### src/rtl/param_hasher_if.sv
// Sample/hash handshake bundle between the time source and param_hasher.
// The master side drives start/seed and samples; the slave side returns the hash.
interface param_hasher_if #(
  parameter int W = 16
);
  logic         start;
  logic [W-1:0] seed_id;
  logic         in_valid;
  logic         in_ready;
  logic [W-1:0] cur_time;
  logic         out_valid;
  logic [W-1:0] cur_hash;
  logic [15:0]  step_cnt;

  modport master (
    output start, seed_id, in_valid, cur_time,
    input  in_ready, out_valid, cur_hash, step_cnt
  );

  modport slave (
    input  start, seed_id, in_valid, cur_time,
    output in_ready, out_valid, cur_hash, step_cnt
  );
endinterface

### src/rtl/param_hasher.sv
// Folds time samples into a W-bit hash chained through a DEPTH-entry history.
// Optional HASHER_TIME_CHECK_EN adds time_err and drops non-increasing samples.
module param_hasher #(
  parameter int W     = 16,
  parameter int DEPTH = 4,
  parameter int MULT  = 5
) (
  input  logic            clk,
  input  logic            rst,
  param_hasher_if.slave   bus
`ifdef HASHER_TIME_CHECK_EN
  , output logic          time_err
`endif
);
  localparam int PW = W + 33;

  typedef enum logic [1:0] {IDLE, LOAD, RUN} state_t;

  state_t                    state, state_nxt;
  logic                      take_start, load;
  logic                      accept, time_ok, hash_en;
  logic [W-1:0]              seed_reg;
  logic [DEPTH-1:0][W-1:0]   hist;
  logic [W-1:0]              hash_new;
  logic [W-1:0]              cur_hash;
  logic [15:0]               step_cnt;
  logic                      out_valid;

  always_ff @(posedge clk) begin
    if (rst) state <= IDLE;
    else     state <= state_nxt;
  end

  always_comb begin
    state_nxt  = state;
    take_start = 1'b0;
    load       = 1'b0;
    case (state)
      IDLE: if (bus.start) begin
        state_nxt  = LOAD;
        take_start = 1'b1;
      end
      LOAD: begin
        state_nxt = RUN;
        load      = 1'b1;
      end
      RUN: if (bus.start) begin
        state_nxt  = LOAD;
        take_start = 1'b1;
      end
      default: state_nxt = IDLE;
    endcase
  end

  // start in RUN masks the same-cycle sample
  assign bus.in_ready = (state == RUN) & ~bus.start;
  assign accept       = bus.in_valid & bus.in_ready;
  assign hash_en      = accept & time_ok;

`ifdef HASHER_TIME_CHECK_EN
  logic [W-1:0] last_time;
  logic         first;

  // first sample after LOAD is always in order, even t=0
  assign time_ok = first | (bus.cur_time > last_time);

  always_ff @(posedge clk) begin
    if (rst) begin
      last_time <= '0;
      first     <= 1'b0;
      time_err  <= 1'b0;
    end else if (load) begin
      last_time <= '0;
      first     <= 1'b1;
      time_err  <= 1'b0;
    end else if (accept) begin
      if (time_ok) begin
        last_time <= bus.cur_time;
        first     <= 1'b0;
      end else begin
        time_err  <= 1'b1;
      end
    end
  end
`else
  assign time_ok = 1'b1;
`endif

  // full-width product and sum, keep only the low W bits
  assign hash_new = W'(PW'(hist[DEPTH-1] ^ bus.cur_time) * PW'(MULT) + PW'(seed_reg));

  always_ff @(posedge clk) begin
    if (rst) begin
      seed_reg  <= '0;
      hist      <= '0;
      cur_hash  <= '0;
      step_cnt  <= '0;
      out_valid <= 1'b0;
    end else begin
      out_valid <= hash_en;
      if (take_start) seed_reg <= bus.seed_id;
      if (load) begin
        for (int i = 0; i < DEPTH; i++) hist[i] <= seed_reg;
        cur_hash <= seed_reg;
        step_cnt <= '0;
      end else if (hash_en) begin
        for (int i = DEPTH - 1; i > 0; i--) hist[i] <= hist[i-1];
        hist[0]  <= hash_new;
        cur_hash <= hash_new;
        if (step_cnt != 16'hFFFF) step_cnt <= step_cnt + 16'd1;
      end
    end
  end

  assign bus.out_valid = out_valid;
  assign bus.cur_hash  = cur_hash;
  assign bus.step_cnt  = step_cnt;
endmodule

### src/flat_wrapper.sv
// flat-port wrapper written by rule: the top's interface ports become plain ports
module param_hasher_flat 
#(
  parameter int W     = 16,
  parameter int DEPTH = 4,
  parameter int MULT  = 5
)
  (clk, rst, bus_start, bus_seed_id, bus_in_valid, bus_cur_time, bus_in_ready, bus_out_valid, bus_cur_hash, bus_step_cnt);
  param_hasher_if #(.W(W)) bus_i ();
  input  logic clk;
  input  logic rst;
  input wire logic [$bits(bus_i.start)-1:0] bus_start;
  input wire logic [$bits(bus_i.seed_id)-1:0] bus_seed_id;
  input wire logic [$bits(bus_i.in_valid)-1:0] bus_in_valid;
  input wire logic [$bits(bus_i.cur_time)-1:0] bus_cur_time;
  output wire logic [$bits(bus_i.in_ready)-1:0] bus_in_ready;
  output wire logic [$bits(bus_i.out_valid)-1:0] bus_out_valid;
  output wire logic [$bits(bus_i.cur_hash)-1:0] bus_cur_hash;
  output wire logic [$bits(bus_i.step_cnt)-1:0] bus_step_cnt;
  assign bus_i.start = bus_start;
  assign bus_i.seed_id = bus_seed_id;
  assign bus_i.in_valid = bus_in_valid;
  assign bus_i.cur_time = bus_cur_time;
  assign bus_in_ready = bus_i.in_ready;
  assign bus_out_valid = bus_i.out_valid;
  assign bus_cur_hash = bus_i.cur_hash;
  assign bus_step_cnt = bus_i.step_cnt;
  param_hasher #(.W(W), .DEPTH(DEPTH), .MULT(MULT)) u_core (.clk(clk), .rst(rst), .bus(bus_i));
endmodule
### config.mk
export PLATFORM = asap7
export DESIGN_NAME = param_hasher_flat
export DESIGN_NICKNAME = d
export VERILOG_FILES = /design/src/rtl/param_hasher_if.sv /design/src/rtl/param_hasher.sv /design/src/flat_wrapper.sv
export SDC_FILE = /design/constraint.sdc
export NUM_CORES = 1
export LEC_CHECK = 0
export ABC_AREA = 1
export ABC_CLOCK_PERIOD_IN_PS = 620
export BUFFER_PORTS_ARGS = -buffer_cell BUFx2_ASAP7_75t_R
export CAP_MARGIN = 10
export CORE_ASPECT_RATIO = 1.1
export CORE_MARGIN = 2
export CORE_UTILIZATION = 60
export CORNER = TC
export CTS_CLUSTER_DIAMETER = 8
export DETAILED_ROUTE_END_ITERATION = 16
export GPL_TIMING_DRIVEN = 1
export HOLD_SLACK_MARGIN = 3.0
export PLACE_DENSITY = 0.84
export SLEW_MARGIN = 10
export SYNTH_ARGS = -nofsm -noshare
export SYNTH_HDL_FRONTEND = slang
export SYNTH_SLANG_ARGS = --single-unit
export TNS_END_PERCENT = 1
### constraint.sdc
# times in ps, capacitances in fF
create_clock -name clk -period 620 [get_ports clk]
set_input_delay 93 -clock clk [delete_from_list [all_inputs] [get_ports clk]]
set_output_delay 93 -clock clk [all_outputs]
set_load 3 [all_outputs]
==> results.json, run 1 <==
{
  "initial_core_util_pct": 61.5,
  "num_vias": 6042,
  "die_w_um": 15.5,
  "dp_hpwl_um": 1280,
  "required_ps": 675,
  "crit_fanout": 4,
  "nets": 825,
  "cts_hold_buf": 0,
  "endpoint_kind": "flip-flop",
  "synth_compound_area_share_pct": 27.5,
  "largest-register": "u_core.hist",
  "cts_tree": "built",
  "start_kind": "flip-flop",
  "synth_cells": 735,
  "core_area_um2": 142,
  "slew_headroom_pct": 49.0,
  "boundaryPins": 70,
  "grt_pass1_vias": 5787,
  "path_clk_slew_ps": 29,
  "fmax_mhz": 2280,
  "synthSimpleGateAreaFrac_pct": 16.5,
  "synth_xor_xnor_area_share_pct": 8.64,
  "tns_ps": 0,
  "place_congestion": 0.563,
  "max_slew.worst_pin.slew_ps": 163,
  "yosysWarnings": 1,
  "cts_resized": 0,
  "nFillCells": 727,
  "ant_nets": 0,
  "peakVddDrop_v": 0.00205,
  "cts_buffer_depth": 2,
  "synth_seq_cells": 99,
  "crit_type": "flip-flop to flip-flop",
  "rsz0062_at_grt": "false",
  "synth_adder_area_share_pct": 3.42,
  "drv_cap": 0,
  "finalSetupViolCount": 0,
  "final_cell_area_um2": 94.6,
  "min_period_over_period_pct": 70.7,
  "drc": 0,
  "p_leak_nw": 80.4,
  "syn-num-nets": 785,
  "area_delta_synth_final_pct": 8.28,
  "slew_viol_final": 0,
  "drive_gt1_share_pct": 33.1,
  "period_minus_slack_ps": 439,
  "mostFrequentLayoutCell": "INVx1",
  "skew_ps": 4.96,
  "totalWireLength_um": 1640,
  "clkSinkCount": 99,
  "clkLatencyLatePin_ps": 67,
  "cp.arrival_ps": 494,
  "track_usage_pct": 7.77,
  "hold_viol": 0,
  "grt_max_degree": 70,
  "postCtsSetupRepairBufs": 0,
  "port_buffers": 69,
  "largest_reg_flops": 48,
  "avgSynthCellArea_um2": 0.119,
  "seq_area_frac_synth_pct": 33.0,
  "design.die.area_um2": 258,
  "status": "finished clean",
  "p_per_area_nw_per_um2": 6440,
  "antenna_cells": 0,
  "synth_area_um2": 87.4,
  "min_path_type": "primary input to flip-flop",
  "num_rows": 46,
  "synth_comb_area_leader": "compound AO/OA/AOI/OAI gates",
  "cts_root_buf": "BUFx4",
  "mostFrequentLayoutCells": "132 x INVx1, 99 x DFFHQNx1, 81 x AO21x1",
  "cts_htree_levels": 3,
  "dpl-instance-area_um2": 92.3,
  "synth_cell_types": 31,
  "via_per_inst": 6.94,
  "final_core_util_pct": 66.5,
  "whs_ps": 43.9,
  "grt_pass1_wl_um": 2690,
  "power_mw": 0.609,
  "grt.overflow.total": 0,
  "firstDrtPassIters": 3,
  "route.detailed.wl_per_inst_um": 1.88,
  "die_h_um": 16.7,
  "cts_made_buffers": 9,
  "drt_iter0_drc": 178
}
[worst paths after layout]
kind	startpoint	endpoint	slack (ps)	depth (start not counted)
worst max register to register	u_core.hist[50]$_SDFFE_PP0P_	u_core.bus.cur_hash[14]$_SDFFE_PP0P_	181	13
worst max-delay path	u_core.hist[50]$_SDFFE_PP0P_	u_core.bus.cur_hash[14]$_SDFFE_PP0P_	181	13
worst min register to register	u_core.hist[31]$_SDFFE_PP0P_	u_core.hist[31]$_SDFFE_PP0P_	53	1
worst min-delay path	bus_in_valid	u_core.bus.out_valid$_SDFF_PP0_	44	2
[report_power, final]
part | leakage [nW] | total (mW) | internal, mW | switching, mW
Sequential | 22.1 | 0.211 | 0.204 | 0.00648
Clock | 3.27 | 0.137 | 0.0739 | 0.0628
Combinational | 55.1 | 0.261 | 0.119 | 0.142
[area by class of cell]
class                           count  area (µm²)  area share, %
Inverter                          137        6.07           6.41
Clock buffer                       14        2.27           2.40
Tap cell                           92        2.68           2.84
Timing Repair Buffer               75        5.61           5.93
Clock inverter                      1      0.0729         0.0771
Sequential cell                    99        28.9           30.5
Multi-Input combinational cell    453        49.0           51.8
[layer usage]
metal  wire (µm)  global-route usage (%)  up-vias
M1             -                       -     2408
M2           601                    16.5     3258
M3           787                    15.6      335
M4           211                    3.74       41
M5            39                    1.93        0
M6             0                       0        0
M7             0                       0        -
[synthesized netlist by cell type, drive strengths merged]
library cell,number,area (µm²)
AND2,17,1.55
OAI21,16,1.87
AOI21,37,4.32
OR5,1,0.117
OR3,12,1.05
OR2,3,0.262
AO32,1,0.117
DFFHQN,99,28.9
OA211,54,6.30
OR4,1,0.102
XOR2,37,5.95
OA21,40,4.08
MAJ,1,0.131
AO21,81,7.09
NAND2,52,4.61
NAND3,1,0.160
NOR3,1,0.160
INV,137,6.07
XNOR2,10,1.60
AND3,20,1.87
AND4,1,0.102
NOR2,51,4.46
FA,14,2.86
AO221,2,0.292
BUF,46,3.41
[kinds of logic after synthesis]
| group | count (synthesis) |
|---|---|
| AOI/OAI and AO/OA | 231 |
| buffers and inverters | 183 |
| and+or+nand+nor | 160 |
| DFF | 99 |
| xor gates and xnor gates | 47 |
| adders and majority gates | 15 |
[through the flow]
stage          std cells  setup slack [ps]
2_1_floorplan        735               180
3_3_place_gp         856               147
3_5_place_dp         856               136
4_1_cts              871               184
5_1_grt              871               163
6_report             871               181
[worst max-delay path, stage by stage, from the launching register on]
cell and delay [ps]:
DFFHQNx1 66, XOR2x2 51, NOR2x1 20, FAx1 66, OR2x2 40, NAND2x1 23
INVx1 19, NAND2x1 18, OAI21x1 19, NAND2x1 25, OR2x2 27, AND3x1 26
OAI21x1 11, AOI21x1 15
Power figures use the tool's default switching activity.
==> run 2, diff against run 1 <==
--- a/config.mk
+++ b/config.mk
@@ -6,7 +6,7 @@
 export NUM_CORES = 1
 export LEC_CHECK = 0
 export ABC_AREA = 1
-export ABC_CLOCK_PERIOD_IN_PS = 620
+export ABC_CLOCK_PERIOD_IN_PS = 450
 export BUFFER_PORTS_ARGS = -buffer_cell BUFx2_ASAP7_75t_R
 export CAP_MARGIN = 10
 export CORE_ASPECT_RATIO = 1.1
==> constraint.sdc (replaced) <==
# times in ps, capacitances in fF
create_clock -name clk -period 450 [get_ports clk]
set_input_delay 67.5 -clock clk [delete_from_list [all_inputs] [get_ports clk]]
set_output_delay 67.5 -clock clk [all_outputs]
set_load 3 [all_outputs]
==> results.json, run 2 (same netlist as run 1, synthesis figures left out) <==
{
  "status": "finished clean",
  "antenna_cells": 0,
  "grtUsagem4_pct": 3.29,
  "crit_type": "flip-flop to flip-flop",
  "skew_ps": 5.30,
  "fmax_mhz": 2330,
  "port_buffers": 69,
  "hold_viol": 0,
  "boundaryPins": 70,
  "drv_cap": 0,
  "crit_slowest_cell": "FAx1",
  "largest-register": "u_core.hist",
  "crit_start": "u_core.hist[56]$_SDFFE_PP0P_",
  "p_per_area_nw_per_um2": 8830,
  "crit_top_cell": "XOR2x2",
  "p_leak_nw": 82.2,
  "preCtsSetupSlack_ps": -1.32,
  "grt_pass1_wl_um": 2760,
  "drive_gt1_share_pct": 34.5,
  "path_clk_slew_ps": 30,
  "slew_headroom_pct": 67.0,
  "grt_pass1_vias": 5803,
  "dp_hpwl_um": 1330,
  "reg2reg_from": "u_core.hist[56]$_SDFFE_PP0P_",
  "rrSetupSlack_ps": 20,
  "start_kind": "flip-flop",
  "mostFrequentLayoutCells": "132 x INVx1, 99 x DFFHQNx1, 81 x AO21x1",
  "worst_slack_ps": 20.3,
  "drt_iter0_drc": 168,
  "min_path_type": "primary input to flip-flop",
  "grt_max_degree": 40,
  "nFillCells": 733,
  "crit_fanout": 5,
  "die_h_um": 16.7,
  "path_cells": "XOR2x2 -> XOR2x2 -> FAx1 -> XOR2x2 -> AND2x2 -> AND3x1 -> AND2x2 -> INVx1 -> OAI21x1 -> INVx2 -> NAND2x1 -> NAND2x1 -> AOI21x1",
  "cts_resized": 0,
  "place_congestion": 0.584,
  "whs_ps": 17.1,
  "via_per_inst": 6.89,
  "cp.arrival_ps": 483,
  "firstDrtPassIters": 3,
  "route.detailed.wl_per_inst_um": 1.88,
  "num_vias": 6112,
  "power_mw": 0.849,
  "cts_root_buf": "BUFx4",
  "area_delta_synth_final_pct": 9.96,
  "clkLatencyLatePin_ps": 69,
  "core_area_um2": 142,
  "min-delay-start": "bus_in_valid",
  "period_minus_slack_ps": 430,
  "num_rows": 46,
  "totalWireLength_um": 1670,
  "die_w_um": 15.5,
  "crit_buf_inv": 2,
  "required_ps": 504,
  "final_core_util_pct": 67.6,
  "cts_hold_buf": 0,
  "postCtsSetupRepairBufs": 0,
  "cts_htree_levels": 3,
  "cts_buffer_depth": 2,
  "cts_tree": "built",
  "tns_ps": 0,
  "design.die.area_um2": 258,
  "grt.m3_usage_pct": 15.7,
  "cts_made_buffers": 9,
  "drc": 0,
  "endpoint_kind": "flip-flop",
  "finalSetupViolCount": 0,
  "largest_reg_flops": 48,
  "min_period_over_period_pct": 95.5,
  "cp_top_family": "XOR/XNOR gates",
  "peakVddDrop_v": 0.00292,
  "nets": 840,
  "mostFrequentLayoutCell": "INVx1",
  "rsz0062_at_grt": "false",
  "ant_nets": 0,
  "grt.overflow.total": 0,
  "initial_core_util_pct": 61.5,
  "clkSinkCount": 99,
  "track_usage_pct": 8.01,
  "ff_latch_area_um2": 28.9,
  "use_m2_pct": 17.6,
  "grt-busiest-layer": "M2",
  "multi_input_area_um2": 49.0,
  "max_slew.worst_pin.slew_ps": 106,
  "slew_viol_final": 0,
  "slowest_delay_ps": 69
}
run 2: report_power, final:
group | switching (mW) | leakage [nW] | internal, mW
clock network | 0.0901 | 3.01 | 0.0899
logic | 0.201 | 57.1 | 0.178
registers | 0.00915 | 22.1 | 0.281
total | 0.300 | 82.2 | 0.549
run 2: area by class of cell:
type / count / area share (%)
multi-input cells: 453 / 51.0
well taps: 92 / 2.79
clock buffers: 13 / 2.06
inverters: 137 / 6.31
flip-flops and latches: 99 / 30.0
clock inverters: 3 / 0.486
repair buffers: 90 / 7.27
run 2: worst register-to-register path: stages (launching register included):
cell      delay [ps]
DFFHQNx1          62
XOR2x2            41
XOR2x2            40
FAx1              69
XOR2x2            56
AND2x2            26
AND3x1            28
AND2x2            22
INVx1              9
OAI21x1           19
INVx2             10
NAND2x1           12
NAND2x1           11
AOI21x1           13
run 2: path summary, 6_finish.rpt:
path	depth (start not counted)	endpoint
worst max-delay path	13	u_core.bus.cur_hash[15]$_SDFFE_PP0P_
worst min-delay path	2	u_core.bus.out_valid$_SDFF_PP0_
worst max register to register	13	u_core.bus.cur_hash[15]$_SDFFE_PP0P_
worst min register to register	1	u_core.hist[31]$_SDFFE_PP0P_
run 2: stage by stage:
step	instance area, µm²	std cells
floorplan	87.4	735
global placement	93.6	871
detailed placement	93.6	871
CTS	96.1	887
global route	96.1	887
finish	96.1	887
run 2: metal layers:
metal | vias to the layer above | wire (µm)
M2 | 3318 | 634
M1 | 2439 | -
M7 | - | 0
M6 | 0 | 0
M3 | 311 | 804
M4 | 44 | 186
M5 | 0 | 44
==> run 3, diff against run 2 <==
--- a/config.mk
+++ b/config.mk
@@ -5,7 +5,6 @@
 export SDC_FILE = /design/constraint.sdc
 export NUM_CORES = 1
 export LEC_CHECK = 0
-export ABC_AREA = 1
 export ABC_CLOCK_PERIOD_IN_PS = 450
 export BUFFER_PORTS_ARGS = -buffer_cell BUFx2_ASAP7_75t_R
 export CAP_MARGIN = 10
@@ -17,7 +16,7 @@
 export DETAILED_ROUTE_END_ITERATION = 16
 export GPL_TIMING_DRIVEN = 1
 export HOLD_SLACK_MARGIN = 3.0
-export PLACE_DENSITY = 0.84
+export PLACE_DENSITY = 0.83
 export SLEW_MARGIN = 10
 export SYNTH_ARGS = -nofsm -noshare
 export SYNTH_HDL_FRONTEND = slang
==> results.json, run 3 <==
{
  "status": "finished with violations",
  "violations": "negative setup slack",
  "clkLatencyLatePin_ps": 69,
  "hold_viol": 0,
  "drc": 0,
  "synth_cells": 698,
  "grt.m3_usage_pct": 18.2,
  "num_vias": 6528,
  "cp.arrival_ps": 550,
  "min_period_over_period_pct": 110,
  "firstDrtPassIters": 4,
  "cts_made_buffers": 9,
  "slew_viol_final": 0,
  "crit_type": "flip-flop to flip-flop",
  "synth_seq_cells": 99,
  "switching_share_pct": 32.2,
  "endpoint_kind": "flip-flop",
  "core_area_um2": 147,
  "rsz0062_at_grt": "true",
  "grt_max_degree": 63,
  "cts_hold_buf": 0,
  "area_delta_synth_final_pct": 12.0,
  "synthFlopType": "DFFHQNx1",
  "initial_core_util_pct": 61.2,
  "grt_pass1_wl_um": 3010,
  "dr_wl_m3_um": 940,
  "grt-busiest-layer": "M2",
  "cellInternalPower_mw": 0.523,
  "synth_area_um2": 90.1,
  "yosysMostFrequentCell": "DFFHQNx1",
  "start_kind": "flip-flop",
  "p_leak_nw": 91.9,
  "route.detailed.wl_per_inst_um": 2.15,
  "cts_tree": "built",
  "slew_headroom_pct": 47.4,
  "yosysTopAreaCell": "DFFHQNx1",
  "design.die.area_um2": 264,
  "use_m2_pct": 18.8,
  "worst_slack_ps": -46.1,
  "die_h_um": 16.9,
  "required_ps": 504,
  "route.m4.wl_um": 213,
  "via_per_inst": 7.45,
  "track_usage_pct": 8.69,
  "final_cell_area_um2": 101,
  "totalWireLength_um": 1890,
  "nets": 828,
  "grt.overflow.total": 0,
  "largest-register": "u_core.hist",
  "skew_ps": 6.36,
  "ys_top_cells_by_area": "DFFHQNx1 32%, OA21x2 6.7%, XNOR2x2 6.1%, XOR2x2 4.4%, BUFx2 4.4%",
  "die_w_um": 15.7,
  "ant_nets": 0,
  "synth_cell_types": 40,
  "synthTopCellsByCount": "99 x DFFHQNx1, 60 x INVx1, 59 x OA21x2, 54 x BUFx2, 43 x AND3x1",
  "path_clk_slew_ps": 33,
  "peakVddDrop_v": 0.00269,
  "mostFrequentLayoutCells": "99 x DFFHQNx1, 69 x BUFx2, 59 x INVx1, 59 x OA21x2, 53 x BUFx3",
  "p_per_area_nw_per_um2": 7640,
  "antenna_cells": 0,
  "syn-num-nets": 748,
  "cts_buffer_depth": 2,
  "boundaryPins": 70,
  "clockPowerShare_pct": 21.8,
  "cts_root_buf": "BUFx4",
  "largest_reg_flops": 48,
  "async_flop_share_pct": 0,
  "drive_gt1_share_pct": 45.8,
  "avgSynthCellArea_um2": 0.129,
  "drt_iter0_drc": 191,
  "grtUsagem4_pct": 2.01,
  "port_buffers": 69,
  "clkSinkCount": 99,
  "drt-m2-wl_um": 658,
  "grt_pass1_vias": 6183,
  "mostFrequentLayoutCell": "DFFHQNx1",
  "synth.top_cell.area_share_pct": 32.0,
  "finalSetupViolCount": 6,
  "seq_area_frac_synth_pct": 32.0,
  "p_switching_mw": 0.249,
  "max_slew.worst_pin.slew_ps": 168,
  "yosysWarnings": 1,
  "pwr-share-comb_pct": 41.1,
  "dp_hpwl_um": 1410,
  "crit_fanout": 4,
  "place_congestion": 0.587,
  "drv_cap": 0,
  "fmax_mhz": 2020,
  "period_minus_slack_ps": 496,
  "dpl-instance-area_um2": 98.6,
  "seqPwrFrac_pct": 37.1,
  "min_path_type": "primary input to flip-flop",
  "cts_htree_levels": 3,
  "power_mw": 0.771,
  "nFillCells": 748,
  "num_rows": 47
}
-- run 3: cell count changes in the layout (fill, tap and decap cells not counted), sizes merged, moves of 25 or more --
cell   before  now
AND2       17   42
BUF       103  135
AO21       81   37
XNOR2      10   36
OA211      54   23
INV       139   63
-- run 3: repair_timing --
action	CTS	global route
setup buffers	1	1
endpoints found under the setup margin	5	8
pin swaps	8	3
gates resized for setup	1	0
-- run 3: metrics by stage --
step / utilization (%) / setup slack [ps] / instances / hold slack, ps / setup TNS [ps]
2_1_floorplan: - / -44.5 / 698 / 67.0 / -51.7
3_3_place_gp: 66.9 / -67.5 / 859 / 68.4 / -221
3_5_place_dp: 66.9 / -80.0 / 859 / 69.1 / -294
4_1_cts: 68.5 / -50.8 / 875 / 25.0 / -97.4
5_1_grt: 68.5 / -61.9 / 876 / 21.5 / -186
6_report: 68.5 / -46.1 / 876 / 25.9 / -87.8
-- run 3: area by class of cell --
type,count,area (µm²),area share (%)
flip-flops and latches,99,28.9,28.6
repair buffers,123,9.81,9.72
well taps,94,2.74,2.72
multi-input cells,484,54.6,54.1
clock buffers,12,1.68,1.66
clock inverters,3,0.525,0.520
inverters,61,2.70,2.67
-- run 3: logic make-up after synthesis --
family          synth area share [%]
compound gates                  22.5
flops                           32.0
buf+inv                         7.35
simple gates                    22.6
fa+ha+maj                       4.63
xor+xnor                        10.9
-- run 3: power by group through the flow --
stage / clock (mW) / combinational, mW / sequential [mW]
after global placement: 0 / 0.309 / 0.297
after global routing: 0.176 / 0.330 / 0.287
after detailed placement: 0 / 0.315 / 0.297
final: 0.168 / 0.317 / 0.286
after CTS: 0.168 / 0.317 / 0.286
after floorplan: 0 / 0.249 / 0.295
-- run 3: path summary, 6_finish.rpt --
check / start / endpoint / slack (ps) / cells after the start
setup / recovery: u_core.hist[49]$_SDFFE_PP0P_ / u_core.bus.cur_hash[14]$_SDFFE_PP0P_ / -46 / 12
hold / removal: bus_seed_id[3] / u_core.seed_reg[3]$_SDFFE_PP0P_ / 26 / 2
setup reg to reg: u_core.hist[49]$_SDFFE_PP0P_ / u_core.bus.cur_hash[14]$_SDFFE_PP0P_ / -46 / 12
hold reg to reg: u_core.hist[18]$_SDFFE_PP0P_ / u_core.hist[18]$_SDFFE_PP0P_ / 69 / 2
-- run 3: critical path: stages, from the launching register on --
cell and delay, ps:
DFFHQNx1 60, XOR2x2 40, XNOR2x2 38, FAx1 71
INVx1 29, FAx1 30, MAJx2 38, OA21x2 26
OR4x1 33, AO221x1 36, AOI221x1 20, OR5x1 30
AND4x1 30
-- run 3: layer usage --
metal	part of all wire [%]	up-vias
M1	-	2490
M7	0	-
M3	50	472
M4	11	73
M5	3.9	3
M6	0	3
M2	35	3487
